[src/rtl/psw_debounce.sv]
// Push-switch conditioner: 2-flop synchroniser, sample-tick prescaler and debounce FSM.
// Emits a clean active-low level, one-cycle press/release pulses and a long-press flag.
module psw_debounce #(
  parameter int C_F_CK     = 135_000_000,
  parameter int C_DBG_ACC  = 0,
  parameter int C_STABLE_N = 8,
  parameter int C_LONG_N   = 1000
) (
  input  logic CK_i,
  input  logic XARST_i,
  input  logic XPSW_i,
  output logic XPSW_o,
  output logic PRESS_o,
  output logic REL_o,
  output logic LONG_o
);

  localparam int C_SMP_CK_N = (C_DBG_ACC != 0) ? 4 : C_F_CK / 1000;
  localparam int PW = (C_SMP_CK_N > 1) ? $clog2(C_SMP_CK_N) : 1;
  localparam int CW = $clog2(C_STABLE_N) + 1;
  localparam int LW = $clog2(C_LONG_N) + 1;
  localparam logic [PW-1:0] P_LAST   = PW'(C_SMP_CK_N - 1);
  localparam logic [CW-1:0] CNT_LAST = CW'(C_STABLE_N - 1);
  localparam logic [LW-1:0] LONG_MAX = LW'(C_LONG_N);
  localparam logic [LW-1:0] LONG_PRE = LW'(C_LONG_N - 1);

  typedef enum logic [1:0] {
    ST_REL   = 2'd0,
    ST_P_CHK = 2'd1,
    ST_PRS   = 2'd2,
    ST_R_CHK = 2'd3
  } state_t;

  logic          s1;
  logic          sw;
  logic [PW-1:0] pcnt;
  logic          ee;
  state_t        state;
  logic [CW-1:0] cnt;
  logic [LW-1:0] long_cnt;

  always_ff @(posedge CK_i or negedge XARST_i) begin
    if (!XARST_i) begin
      s1 <= 1'b1;
      sw <= 1'b1;
    end else begin
      s1 <= XPSW_i;
      sw <= s1;
    end
  end

  // Free-running; the FSM only advances on the wrap cycle.
  assign ee = (pcnt == P_LAST);

  always_ff @(posedge CK_i or negedge XARST_i) begin
    if (!XARST_i) begin
      pcnt <= '0;
    end else if (ee) begin
      pcnt <= '0;
    end else begin
      pcnt <= pcnt + PW'(1);
    end
  end

  always_ff @(posedge CK_i or negedge XARST_i) begin
    if (!XARST_i) begin
      state    <= ST_REL;
      cnt      <= '0;
      long_cnt <= '0;
      XPSW_o   <= 1'b1;
      PRESS_o  <= 1'b0;
      REL_o    <= 1'b0;
      LONG_o   <= 1'b0;
    end else begin
      PRESS_o <= 1'b0;
      REL_o   <= 1'b0;
      if (ee) begin
        case (state)
          ST_REL: begin
            if (!sw) begin
              state <= ST_P_CHK;
              cnt   <= CW'(1);
            end
          end
          ST_P_CHK: begin
            if (sw) begin
              state <= ST_REL;
              cnt   <= '0;
            end else if (cnt == CNT_LAST) begin
              state    <= ST_PRS;
              XPSW_o   <= 1'b0;
              PRESS_o  <= 1'b1;
              cnt      <= '0;
              long_cnt <= '0;
            end else begin
              cnt <= cnt + CW'(1);
            end
          end
          ST_PRS: begin
            if (sw) begin
              state <= ST_R_CHK;
              cnt   <= CW'(1);
            end else begin
              if (long_cnt != LONG_MAX) long_cnt <= long_cnt + LW'(1);
              if (long_cnt >= LONG_PRE) LONG_o <= 1'b1;
            end
          end
          ST_R_CHK: begin
            // long_cnt is deliberately left alone here so a bounce resumes the hold time.
            if (!sw) begin
              state <= ST_PRS;
              cnt   <= '0;
            end else if (cnt == CNT_LAST) begin
              state    <= ST_REL;
              XPSW_o   <= 1'b1;
              REL_o    <= 1'b1;
              LONG_o   <= 1'b0;
              cnt      <= '0;
              long_cnt <= '0;
            end else begin
              cnt <= cnt + CW'(1);
            end
          end
          default: begin
            state <= ST_REL;
            cnt   <= '0;
          end
        endcase
      end
    end
  end

endmodule

[config.mk]
export PLATFORM = asap7
export DESIGN_NAME = psw_debounce
export DESIGN_NICKNAME = d
export VERILOG_FILES = /design/src/rtl/psw_debounce.sv
export SDC_FILE = /design/constraint.sdc
export NUM_CORES = 1
export LEC_CHECK = 0
export BUFFER_PORTS_ARGS = -buffer_cell BUFx3_ASAP7_75t_R
export CELL_PAD_IN_SITES_DETAIL_PLACEMENT = 1
export CELL_PAD_IN_SITES_GLOBAL_PLACEMENT = 1
export CORE_MARGIN = 1.2
export CORE_UTILIZATION = 53
export CORNER = BC
export CTS_BUF_LIST = BUFx4_ASAP7_75t_R
export DETAILED_ROUTE_END_ITERATION = 10
export HOLD_SLACK_MARGIN = 12.0
export PLACE_DENSITY = 0.91
export SLEW_MARGIN = 15
export SYNTH_ARGS = -nofsm -noshare
export SYNTH_HDL_FRONTEND = slang
export SYNTH_SLANG_ARGS = --single-unit
[constraint.sdc]
# times in ps, capacitances in fF
create_clock -name CK_i -period 260 [get_ports CK_i]
set_input_delay 52 -clock CK_i [delete_from_list [all_inputs] [get_ports CK_i]]
set_output_delay 52 -clock CK_i [all_outputs]
set_load 2 [all_outputs]
# ---- After elaboration in Yosys (flattened, before gate mapping)
# Cells that the tools add are included.
dict set report op_classes {
  addsub 3
  mul 0
  n_div 0
  order_cmp 1
  eq_ne 17
  n_shift 0
  mux 36
  n_bitwise 0
  n_reduce_logical 9
}
# operator count
set op_table {}
lappend op_table {{$mux W11} 5}
lappend op_table {{$pmux W11 S3} 1}
lappend op_table {{$mux W4} 5}
lappend op_table {{$add A18 B1 Y18 const B} 1}
lappend op_table {{$eq A18 B18 Y1 const B} 1}
lappend op_table {{$mux W18} 1}
lappend op_table {{$ne A2 B2 Y1 const B} 9}
lappend op_table {{$reduce_and A6 Y1} 3}
lappend op_table {{$pmux W4 S4} 1}
lappend op_table {{$mux W1} 14}
lappend op_table {{$mux W2} 6}
lappend op_table {{$add A11 B1 Y11 const B} 1}
lappend op_table {{$ge A11 B10 Y1 const B} 1}
lappend op_table {{$ne A11 B10 Y1 const B} 1}
lappend op_table {{$pmux W2 S4} 1}
lappend op_table {{$ne A3 B3 Y1 const B} 2}
lappend op_table {{$reduce_and A5 Y1} 1}
lappend op_table {{$add A4 B1 Y4 const B} 1}
lappend op_table {{$eq A2 B2 Y1 const B} 2}
lappend op_table {{$eq A4 B3 Y1 const B} 1}
lappend op_table {{$pmux W1 S2} 2}
lappend op_table {{$reduce_bool A2 Y1} 2}
lappend op_table {{$reduce_and A3 Y1} 1}
lappend op_table {{$reduce_bool A3 Y1} 1}
lappend op_table {{other kinds (2)} 2}
dict set report totals {
  reg_bits 41
  latchBits 0
  ram_bits 0
  rom_bits 0
  in_bits 3
  out_inout_bits 4
  memories 0
}

# ---- Depth between registers and ports, before layout
# Gate-level depths: netlist (run 1).
dict set report depth {
  depth_word 5
  ltp_mapped 7
  ltp_nobuf 5
}

# ---- Worst setup path after synthesis (run 1)
# No wires, ideal clock.
dict set report synth_path {
  kind {register -> register}
  from {register pcnt[0]}
  to {register pcnt[16]}
  setup_ps 14.7
  arrival_ps 215.0
  t_required_ps 245.3
  path_slack_ps 30.3
  path_stages_with_launch 7
  path_cell_list {DFFASRHQNx1 -> OR4x2 -> OR3x1 -> BUFx6f -> OR3x2 -> OR3x2 -> XOR2x2}
}
dict set report synth_via {
  elab_chain_len 2
  word_cells_on_any_way 3
  cone_classes {add/sub: 1; eq/ne: 1; mux: 1}
}
# element line
set synth_rtl {}
lappend synth_rtl {{start: declaration} 36} ;# logic [PW-1:0] pcnt;
lappend synth_rtl {{start signal: assignment} 61} ;# pcnt <= pcnt + PW'(1);
lappend synth_rtl {{$add A18 B1 Y18 or $eq A18 B18 Y1 (tied branches)} {61, 53}}
lappend synth_rtl {{$mux W18 (*)} 58} ;# end else if (ee) begin
# Every way passes the cells marked *; elsewhere a longest branch is shown, timed or not.
# A chain may end at the register's enable or synchronous reset.

# ---- Worst setup path in the final report (run 1)
# Ends and elaborated chain as after synthesis.

==> results of run 1 <==
stage by stage:
| step | hold slack [ps] | power (µW) |
|---|---|---|
| after global placement | 30.96 | 154.7 |
| after detailed placement | 32.76 | 154.8 |
| after CTS | 17.93 | 286.0 |
| after floorplan | 26.21 | 149.2 |
| after global routing | 16.76 | 295.3 |
| final | 18.63 | 283.9 |
cell usage in the layout, fill, tap and decap left out, drive strengths merged:
| master | Yosys | final |
|---|---|---|
| NOR3 | 4 | 4 |
| AO221 | 1 | 1 |
| OR4 | 20 | 20 |
| OR2 | 3 | 3 |
| XOR2 | 7 | 7 |
| OAI21 | 10 | 10 |
| NOR2 | 10 | 10 |
| AND4 | 6 | 6 |
| AOI22 | 4 | 4 |
| AO22 | 8 | 8 |
| NAND2 | 8 | 8 |
| AND5 | 2 | 2 |
| TIEHI | 1 | 41 |
| AO21 | 4 | 4 |
| OA211 | 2 | 2 |
| BUF | 9 | 16 |
| OR3 | 14 | 14 |
| NAND3 | 4 | 4 |
| AND2 | 13 | 13 |
| OR5 | 5 | 5 |
| AND3 | 14 | 14 |
| XNOR2 | 1 | 1 |
| INV | 24 | 27 |
| DFFASRHQN | 41 | 41 |
| OA21 | 7 | 7 |
| AO31 | 1 | 1 |
sequential cells by signal, summed over array words and instances (netlist names):
name,cells
pcnt,18
long_cnt,11
cnt,4
state,2
LONG_o,1
PRESS_o,1
REL_o,1
XPSW_o,1
s1,1
sw,1
final timing paths:
check,from,endpoint,slack (ps),depth (start not counted)
worst min register to register,s1,sw,32,1
worst max register to register,pcnt[0],pcnt[16],33,5
worst max-delay path,pcnt[0],pcnt[16],33,5
min in group asynchronous,XARST_i,long_cnt[1],20,1
max in group asynchronous,XARST_i,XPSW_o,194,1
worst min-delay path,XPSW_i,s1,19,2
kinds of logic (layout without fill, tap and decap cells):
| group | count (synthesis) | in the layout | synth area share (%) |
|---|---|---|---|
| simple gates | 103 | 103 | 30.70 |
| other cells | 1 | 41 | 0.1308 |
| xor+xnor | 8 | 8 | 3.838 |
| buf+inv | 33 | 43 | 5.408 |
| compound gates | 37 | 37 | 13.43 |
| flops | 41 | 41 | 46.49 |
worst register-to-register path: stages, from the launching register on:
cell and delay [ps]:
DFFASRHQNx1 58, OR4x2 46, OR3x1 27, OR3x2 30, OR3x2 28, XOR2x2 25
power groups by stage:
stage          registers [µW]  clock network [µW]  logic (µW)
6_report                  138                 133        13.6
5_1_grt                   137                 143        14.8
3_3_place_gp              142                   0        12.8
3_5_place_dp              142                   0        12.9
2_1_floorplan             141                   0        8.27
4_1_cts                   138                 135        13.3
timing repair:
action / in CTS / in global routing
setup endpoints to repair: 0 / 0
hold buffers: 1 / 0
endpoints found under the hold margin: 1 / 0
layer usage:
| layer | wire, µm | up-vias | track usage (%) | share of wire (%) |
|---|---|---|---|---|
| M4 | 40 | 12 | 1.749 | 6.7 |
| M5 | 10 | 0 | 1.581 | 1.7 |
| M1 | - | 854 | - | - |
| M3 | 317 | 116 | 14.86 | 53 |
| M7 | 0 | - | 0 | 0 |
| M6 | 0 | 0 | 0 | 0 |
| M2 | 232 | 1282 | 16.02 | 39 |
final cells by class:
type	instances	area share, %
tie	41	4.755
clock buffer	5	1.353
clock inverter	3	0.5412
timing repair buffer	11	2.513
sequential	41	41.21
multi-input combinational	148	42.52
tap	56	4.329
inverter	24	2.783
==> results_dict.tcl, run 1 <==
set metrics [dict create \
    status "finished clean" \
    power.switching_uw 93.66 \
    area_growth_pct 12.82 \
    grt_max_degree 42 \
    rows 28 \
    drt_iter0_drc 72 \
    ir_drop_uv 2685 \
    wire_per_inst_um 1.827 \
    synth_seq_area_share_pct 46.49 \
    multi_input_area_um2 16.04 \
    fmax_mhz 4414 \
    grt_usage_pct 7.075 \
    crit_top_cell "OR3x2" \
    dp_hpwl_um 455.7 \
    layout-drive-gt1-share_pct 21.98 \
    p_per_area_mw_per_mm2 7528 \
    initial_utilization_pct 56.09 \
    dp_slack_ps 37.62 \
    yosysTopAreaCellShare_pct 46.49 \
    synthFlopType "DFFASRHQNx1" \
    setup_viol 0 \
    cp_num_buf_inv 0 \
    power_leakage_uw 0.01741 \
    yosys-top-cells-count "DFFASRHQNx1, INVx1, OR4x1, AND3x1, AND2x2" \
    cts_htree_levels 2 \
    setup_slack_ps 33.45 \
    switching_share_pct 32.99 \
    internal-power_uw 190.3 \
    worst_pin_slew_ps 100.3 \
    vias 2264 \
    worstPathCellList "OR4x2 -> OR3x1 -> OR3x2 -> OR3x2 -> XOR2x2" \
    drv_slew 0 \
    cts_tree "built" \
    finalCritPeriodShare_pct 87.14 \
    die_x_um 10.34 \
    hold_violations 0 \
    ys_types 31 \
    cts_resized 0 \
    cts_made_buffers 5 \
    grt_pass1_vias 2063 \
    rsz0062_at_grt "no" \
    synth_most_common_cell "DFFASRHQNx1" \
    final_cells 329 \
    regArea_um2 15.54 \
    place.gp.congestion 0.5511 \
    insertion_delay_ps 42 \
    grt.overflow.total 0 \
    nFillCells 442 \
    clockPowerShare_pct 46.7 \
    place_area_um2 36.93 \
    io_pins 7 \
    path_class "reg2reg" \
    avgSynthCellArea_um2 0.1499 \
    num_antenna_cells 0 \
    io_buffers 6 \
    worstPathRequired_ps 289 \
    finalSetupTns_ps 0 \
    drc 0 \
    syn_area_um2 33.43 \
    ys_ff_latch 41 \
    dp_cells 320 \
    ys.warnings.count 1 \
    hold_class "in2reg" \
    grt_pass1_wl_um 984 \
    critPathMaxStageDelay_ps 58 \
    seqPwrFrac_pct 48.5 \
    final_cell_area_um2 37.72 \
    yosysTopAreaCell "DFFASRHQNx1" \
    cp_top_family "simple AND/OR/NAND/NOR gates" \
    finalCriticalPeriod_ps 226.6 \
    clkSinkCount 41 \
    path_clk_slew_ps 18 \
    cp.arrival_ps 255 \
    clock_path_buffers 2 \
    dr.pass1.iters 4 \
    yosys-top-cells-area "DFFASRHQNx1, OR4x1, AND3x1" \
    critPathLaunchType "flop" \
    ant_nets 0 \
    wirelength_um 601 \
    worst-path-max-fanout 6 \
    slew-limit-headroom_pct 68.65 \
    cts_setup_buffers 0 \
    cp_slowest_cell "DFFASRHQNx1" \
    worst_clock_skew_ps 2.940 \
    dieHeight_um 10.34 \
    critPathCaptureType "flop" \
    vias_per_cell 6.881 \
    p_comb_share_pct 4.8 \
    final_util_pct 63.28 \
    cap_violations 0 \
    cts-root-buf "BUFx4" \
    fp.coreArea_um2 59.60 \
    netlist_instances 223 \
    die_area_um2 107.0 \
    async_flop_share_pct 100.0 \
    nets 275 \
]
(Power assumes the default switching activity.)
==> run 2: changes to the inputs <==
==> constraint.sdc (replaced) <==
# times in ps, capacitances in fF
create_clock -name CK_i -period 260 [get_ports CK_i]
set_input_delay 39 -clock CK_i [delete_from_list [all_inputs] [get_ports CK_i]]
set_output_delay 39 -clock CK_i [all_outputs]
set_load 2 [all_outputs]
==> run 2 against run 1 <==
Flip-flop and latch count unchanged. Critical endpoint unchanged. Register-to-register slack about the same. Largest power group unchanged. Setup slack worse by 0.31 ps. Largest cell class unchanged.
==> results_dict.tcl, run 2 (synthesis results as in run 1) <==
set metrics [dict create \
    clockPowerShare_pct 46.7 \
    final_cell_area_um2 37.86 \
    worst_clock_skew_ps 2.645 \
    grt_pass1_wl_um 987 \
    drc 0 \
    wire_per_inst_um 1.813 \
    worstPathRequired_ps 289 \
    num_antenna_cells 0 \
    clock_path_buffers 2 \
    worst-path-max-fanout 6 \
    layout_common_cells "DFFASRHQNx1, TIEHIx1, INVx1, OR4x1, AND3x1" \
    grt_max_degree 42 \
    cp_num_buf_inv 0 \
    io_pins 7 \
    critPathMaxStageDelay_ps 58 \
    slew-limit-headroom_pct 68.67 \
    switching_share_pct 32.99 \
    hold_violations 0 \
    status "finished clean" \
    grt_usage_pct 7.088 \
    setup_viol 0 \
    p_comb_share_pct 5.0 \
    dr_wl_m4_um 38 \
    largest_reg_flops 18 \
    critPathLaunchType "flop" \
    p_per_area_mw_per_mm2 7518 \
    die_area_um2 107.0 \
    internal-power_uw 190.8 \
    cp_slowest_cell "DFFASRHQNx1" \
    cp.arrival_ps 256 \
    max_flop_register "pcnt" \
    insertion_delay_ps 42 \
    wirelength_um 600 \
    crit_top_cell "OR3x2" \
    cts_tree "built" \
    path_clk_slew_ps 18 \
    biggestRegsByFlops "pcnt: 18 flops, long_cnt: 11 flops, cnt: 4 flops" \
    cts-root-buf "BUFx4" \
    dieHeight_um 10.34 \
    grt.overflow.total 0 \
    wl_m2_um 236 \
    rows 28 \
    ir_drop_uv 2561 \
    critPathCaptureType "flop" \
    area_growth_pct 13.26 \
    vias 2270 \
    place.gp.congestion 0.5511 \
    wl_m3_um 316 \
    finalSetupTns_ps 0 \
    power_leakage_uw 0.01749 \
    cts_setup_buffers 0 \
    worstPathCellList "OR4x2 -> OR3x1 -> OR3x2 -> OR3x2 -> XOR2x2" \
    finalCritPeriodShare_pct 87.25 \
    ant_nets 0 \
    dr.pass1.iters 4 \
    cp_top_family "simple AND/OR/NAND/NOR gates" \
    cap_violations 0 \
    r2r_setup_slack_ps 33 \
    rsz0062_at_grt "no" \
    finalCriticalPeriod_ps 226.9 \
    drv_slew 0 \
    grt_pass1_vias 2072 \
    clkSinkCount 41 \
    power.switching_uw 93.90 \
    nFillCells 445 \
    vias_per_cell 6.858 \
    io_buffers 6 \
    hold_class "in2reg" \
    place_area_um2 36.93 \
    initial_utilization_pct 56.09 \
    worst_pin_slew_ps 100.3 \
    cts_htree_levels 2 \
    final_util_pct 63.53 \
    nets 277 \
    dp_hpwl_um 455.7 \
    cts_made_buffers 5 \
    fp.coreArea_um2 59.60 \
    postCtsHoldBufs 3 \
    fmax_mhz 4408 \
    path_class "reg2reg" \
    layout-drive-gt1-share_pct 22.55 \
    drt_iter0_drc 69 \
    seqPwrFrac_pct 48.4 \
    die_x_um 10.34 \
    cts_resized 0 \
]
[run 2: stage by stage]
step                      worst slack (ps)  instances  hold WS [ps]  total power (µW)
after detailed placement             37.62        320         32.76             154.8
after CTS                            34.23        331         16.85             286.6
final                                33.14        331         17.50             284.7
after floorplan                      30.28        263         13.21             149.2
after global routing                 26.72        331         16.17             296.0
after global placement               39.82        320         30.96             154.7
[run 2: final timing paths]
| kind | depth (start not counted) | start | to |
|---|---|---|---|
| min in group asynchronous | 2 | XARST_i | long_cnt[1] |
| hold / removal | 3 | XPSW_i | s1 |
| setup reg to reg | 5 | pcnt[0] | pcnt[16] |
| hold reg to reg | 1 | s1 | sw |
| max in group asynchronous | 2 | XARST_i | XPSW_o |
| setup / recovery | 5 | pcnt[0] | pcnt[16] |
[run 2: cell type report]
class	instances	area, µm²	share of cell area (%)
Sequential cell	41	15.54	41.05
Inverter	24	1.050	2.772
Tap cell	56	1.633	4.313
Multi-Input combinational cell	148	16.04	42.36
Clock inverter	3	0.2041	0.5391
Timing Repair Buffer	13	1.094	2.888
Tie cell	41	1.793	4.736
Clock buffer	5	0.5103	1.348
[run 2: layer usage]
| metal | vias up | part of all wire [%] | track usage, % |
|---|---|---|---|
| M1 | 858 | - | - |
| M2 | 1290 | 39 | 16.09 |
| M3 | 114 | 53 | 14.86 |
| M4 | 8 | 6.3 | 1.749 |
| M5 | 0 | 1.5 | 1.581 |
| M6 | 0 | 0 | 0 |
| M7 | - | 0 | 0 |
[run 2: power by group through the flow]
stage | registers, µW | clock network [µW] | logic, µW
floorplan | 141 | 0 | 8.27
global placement | 142 | 0 | 12.8
detailed placement | 142 | 0 | 12.9
CTS | 138 | 135 | 13.9
global route | 137 | 143 | 15.5
finish | 138 | 133 | 14.2
[run 2: worst reg2reg max path: cells and delay by family, from the launching register on]
| family | cells | stage delay [ps] |
|---|---|---|
| AND/OR/NAND/NOR | 4 | 131 |
| flip-flops | 1 | 58 |
| XOR/XNOR | 1 | 25 |
==> run 3: changes to the inputs <==
Settings changed: ABC_AREA set to 1, CORE_UTILIZATION 53 to 51, CTS_BUF_LIST BUFx4_ASAP7_75t_R to not set, PLACE_DENSITY 0.91 to 0.89.
==> run 3 against run 2 <==
Via count up 9.9%. Clock skew up 2.2 ps. Sequential share of layout area down 5.2 points. Cell area up 15%. Wire length up 3.0%. Critical path depth up 1. Die area up 17%. Area after synthesis up 17%. Synthesized cell count up 33%. Highest routed layer unchanged. Power down 2.6%. Clock power down 5%. Register-to-register slack better by 4 ps.
==> results_dict.tcl, run 3 <==
set metrics [dict create \
    clkSinkCount 41 \
    path_clk_slew_ps 26 \
    setup_slack_ps 37.39 \
    yosysTopAreaCell "DFFASRHQNx1" \
    rows 31 \
    worst-path-max-fanout 11 \
    synth_compound_area_share_pct 17.38 \
    ys.warnings.count 1 \
    finalCritPeriodShare_pct 85.62 \
    cp_slowest_cell "DFFASRHQNx1" \
    power_leakage_uw 0.02126 \
    nets 349 \
    async_flop_share_pct 100.0 \
    num_antenna_cells 0 \
    dp_slack_ps 43.07 \
    place_area_um2 42.59 \
    post_synth_xor_area_fraction_pct 2.451 \
    cts_htree_levels 2 \
    clockPowerShare_pct 45.7 \
    internal-power_uw 190.4 \
    wirelength_um 618 \
    fmax_mhz 4492 \
    final_cell_area_um2 43.40 \
    seqPwrFrac_pct 49.3 \
    p_comb_share_pct 4.9 \
    ant_nets 0 \
    max_flop_register "pcnt" \
    vias_per_cell 6.130 \
    grt_pass1_vias 2451 \
    io_buffers 6 \
    path_class "reg2reg" \
    cp_top_family "simple AND/OR/NAND/NOR gates" \
    switching_share_pct 31.37 \
    critPathMaxStageDelay_ps 73 \
    cts_setup_buffers 0 \
    crit_top_cell "OAI21x1" \
    synthFlopType "DFFASRHQNx1" \
    die_area_um2 124.9 \
    synth_most_common_cell "INVx1" \
    worst_clock_skew_ps 4.817 \
    synth_seq_area_share_pct 39.58 \
    cts-root-buf "BUFx2" \
    largest_reg_flops 18 \
    yosys.area_share.simple_pct 32.08 \
    worstPathRequired_ps 286 \
    layout-drive-gt1-share_pct 17.10 \
    hold_class "in2async" \
    hold_violations 0 \
    critPathCaptureType "flop" \
    power.switching_uw 87.02 \
    dr_wl_m4_um 38 \
    wl_m3_um 314 \
    multi_input_area_um2 20.38 \
    yosys-top-cells-area "DFFASRHQNx1, OAI21x1, NOR2x1" \
    holdWs_ps 18.13 \
    status "finished clean" \
    drc 0 \
    dieHeight_um 11.17 \
    m4_usage_pct 1.453 \
    die_x_um 11.17 \
    insertion_delay_ps 40 \
    worst_pin_slew_ps 102.7 \
    grt_usage_pct 6.576 \
    dr.pass1.iters 4 \
    area_growth_pct 10.55 \
    ys_ff_latch 41 \
    io_pins 7 \
    wl_m2_um 258 \
    initial_utilization_pct 53.96 \
    yosys-top-cells-count "INVx1, DFFASRHQNx1, NOR2x1, OAI21x1, NAND2x1" \
    cap_violations 0 \
    syn_area_um2 39.26 \
    grt_busiest_layer "M2" \
    vias 2495 \
    dp_hpwl_um 465.5 \
    regArea_um2 15.54 \
    ys_types 28 \
    grt_max_degree 42 \
    cts_tree "built" \
    biggestRegsByFlops "pcnt: 18 flops, long_cnt: 11 flops, cnt: 4 flops" \
    cp_num_buf_inv 1 \
    layout_common_cells "INVx1, DFFASRHQNx1, TIEHIx1, NOR2x1, OAI21x1" \
    clock_path_buffers 2 \
    grt_use_m2_pct 15.47 \
    timing.rr.end "long_cnt[10]" \
    critPathLaunchType "flop" \
    p_per_area_mw_per_mm2 6391 \
    r2r_setup_slack_ps 37 \
    nFillCells 559 \
    place.gp.congestion 0.5581 \
    r2r-start "state[0]" \
    cts_made_buffers 5 \
    rsz0062_at_grt "no" \
    drv_slew 0 \
    synthAdderAreaFrac_pct 0 \
    wire_per_inst_um 1.518 \
    grt_pass1_wl_um 1088 \
    final_common_cell "INVx1" \
    cp.arrival_ps 249 \
    avgSynthCellArea_um2 0.1326 \
    reg2reg_depth 6 \
    drt_iter0_drc 54 \
    finalCriticalPeriod_ps 222.6 \
    use_m3_pct 13.77 \
    yosysTopAreaCellShare_pct 39.58 \
    ir_drop_uv 1918 \
    fp.coreArea_um2 72.77 \
    worstPathCellList "NOR2x2 -> AND2x2 -> INVx1 -> NAND3x1 -> OAI21x1 -> OAI21x1" \
    netlist_instances 296 \
    setup_viol 0 \
    slew-limit-headroom_pct 67.89 \
    final_util_pct 59.65 \
    finalSetupTns_ps 0 \
    grt.overflow.total 0 \
    synth_comb_area_leader "simple AND/OR/NAND/NOR gates" \
]
[run 3: cell types whose count changed in the layout (fill, tap and decap cells not counted), sizes merged, moves of 6 or more]
| cell | delta |
|---|---|
| NAND2 | +25 |
| INV | +23 |
| AOI21 | +12 |
| OR4 | -17 |
| AO22 | -8 |
| NOR2 | +31 |
| AND2 | +6 |
| OR3 | -12 |
| OAI21 | +27 |
[run 3: final cells by class]
cell class	count	area share (%)
Clock buffer	6	1.377
Inverter	50	5.442
Multi-Input combinational cell	196	46.96
Sequential cell	41	35.81
Tap cell	62	4.165
Tie cell	41	4.132
Timing Repair Buffer	11	2.116
[run 3: logic make-up after synthesis]
logic type                count (synthesis)
xor gates and xnor gates                  6
other                                     1
buffers and inverters                    58
and+or+nand+nor                         129
DFF                                      41
AOI/OAI and AO/OA                        61
[run 3: through the flow]
stage	std cells	power (µW)
after floorplan	336	148.1
after global placement	398	153.9
after detailed placement	398	153.9
after CTS	407	278.9
after global routing	407	286.2
final	407	277.4
[run 3: metal layers]
layer | share of wire, % | vias to the layer above
M4 | 6.1 | 7
M1 | - | 986
M3 | 51 | 65
M6 | 0 | 0
M2 | 42 | 1437
M7 | 0 | -
M5 | 1.1 | 0
[run 3: how the worst max path moves through the flow]
| stage | cells after the start | end | start | slack [ps] |
|---|---|---|---|---|
| floorplan | 7 | state[0] | pcnt[9] | 63 |
| global placement | 6 | state[0] | state[1] | 43 |
| detailed placement | 6 | state[0] | state[1] | 43 |
| CTS | 6 | long_cnt[0] | state[0] | 39 |
| global route | 6 | long_cnt[2] | state[0] | 29 |
| finish | 6 | long_cnt[10] | state[0] | 37 |
[run 3: worst reg2reg max path: stages, from the launching register on]
cell and delay [ps]:
DFFASRHQNx1 73, NOR2x2 24, AND2x2 23, INVx1 12, NAND3x1 50, OAI21x1 21
OAI21x1 8
[run 3: timing repair]
item                                   4_1_cts  5_1_grt
gates resized for setup                      0        0
endpoints found under the hold margin       17        0
hold buffers                                 3        0
[run 3: power groups by stage]
stage	Combinational, µW	Clock [µW]	Sequential, µW
floorplan	6.77	0	141
global placement	12.4	0	141
detailed placement	12.5	0	141
CTS	13.5	129	137
global route	15.1	134	137
finish	13.7	127	137
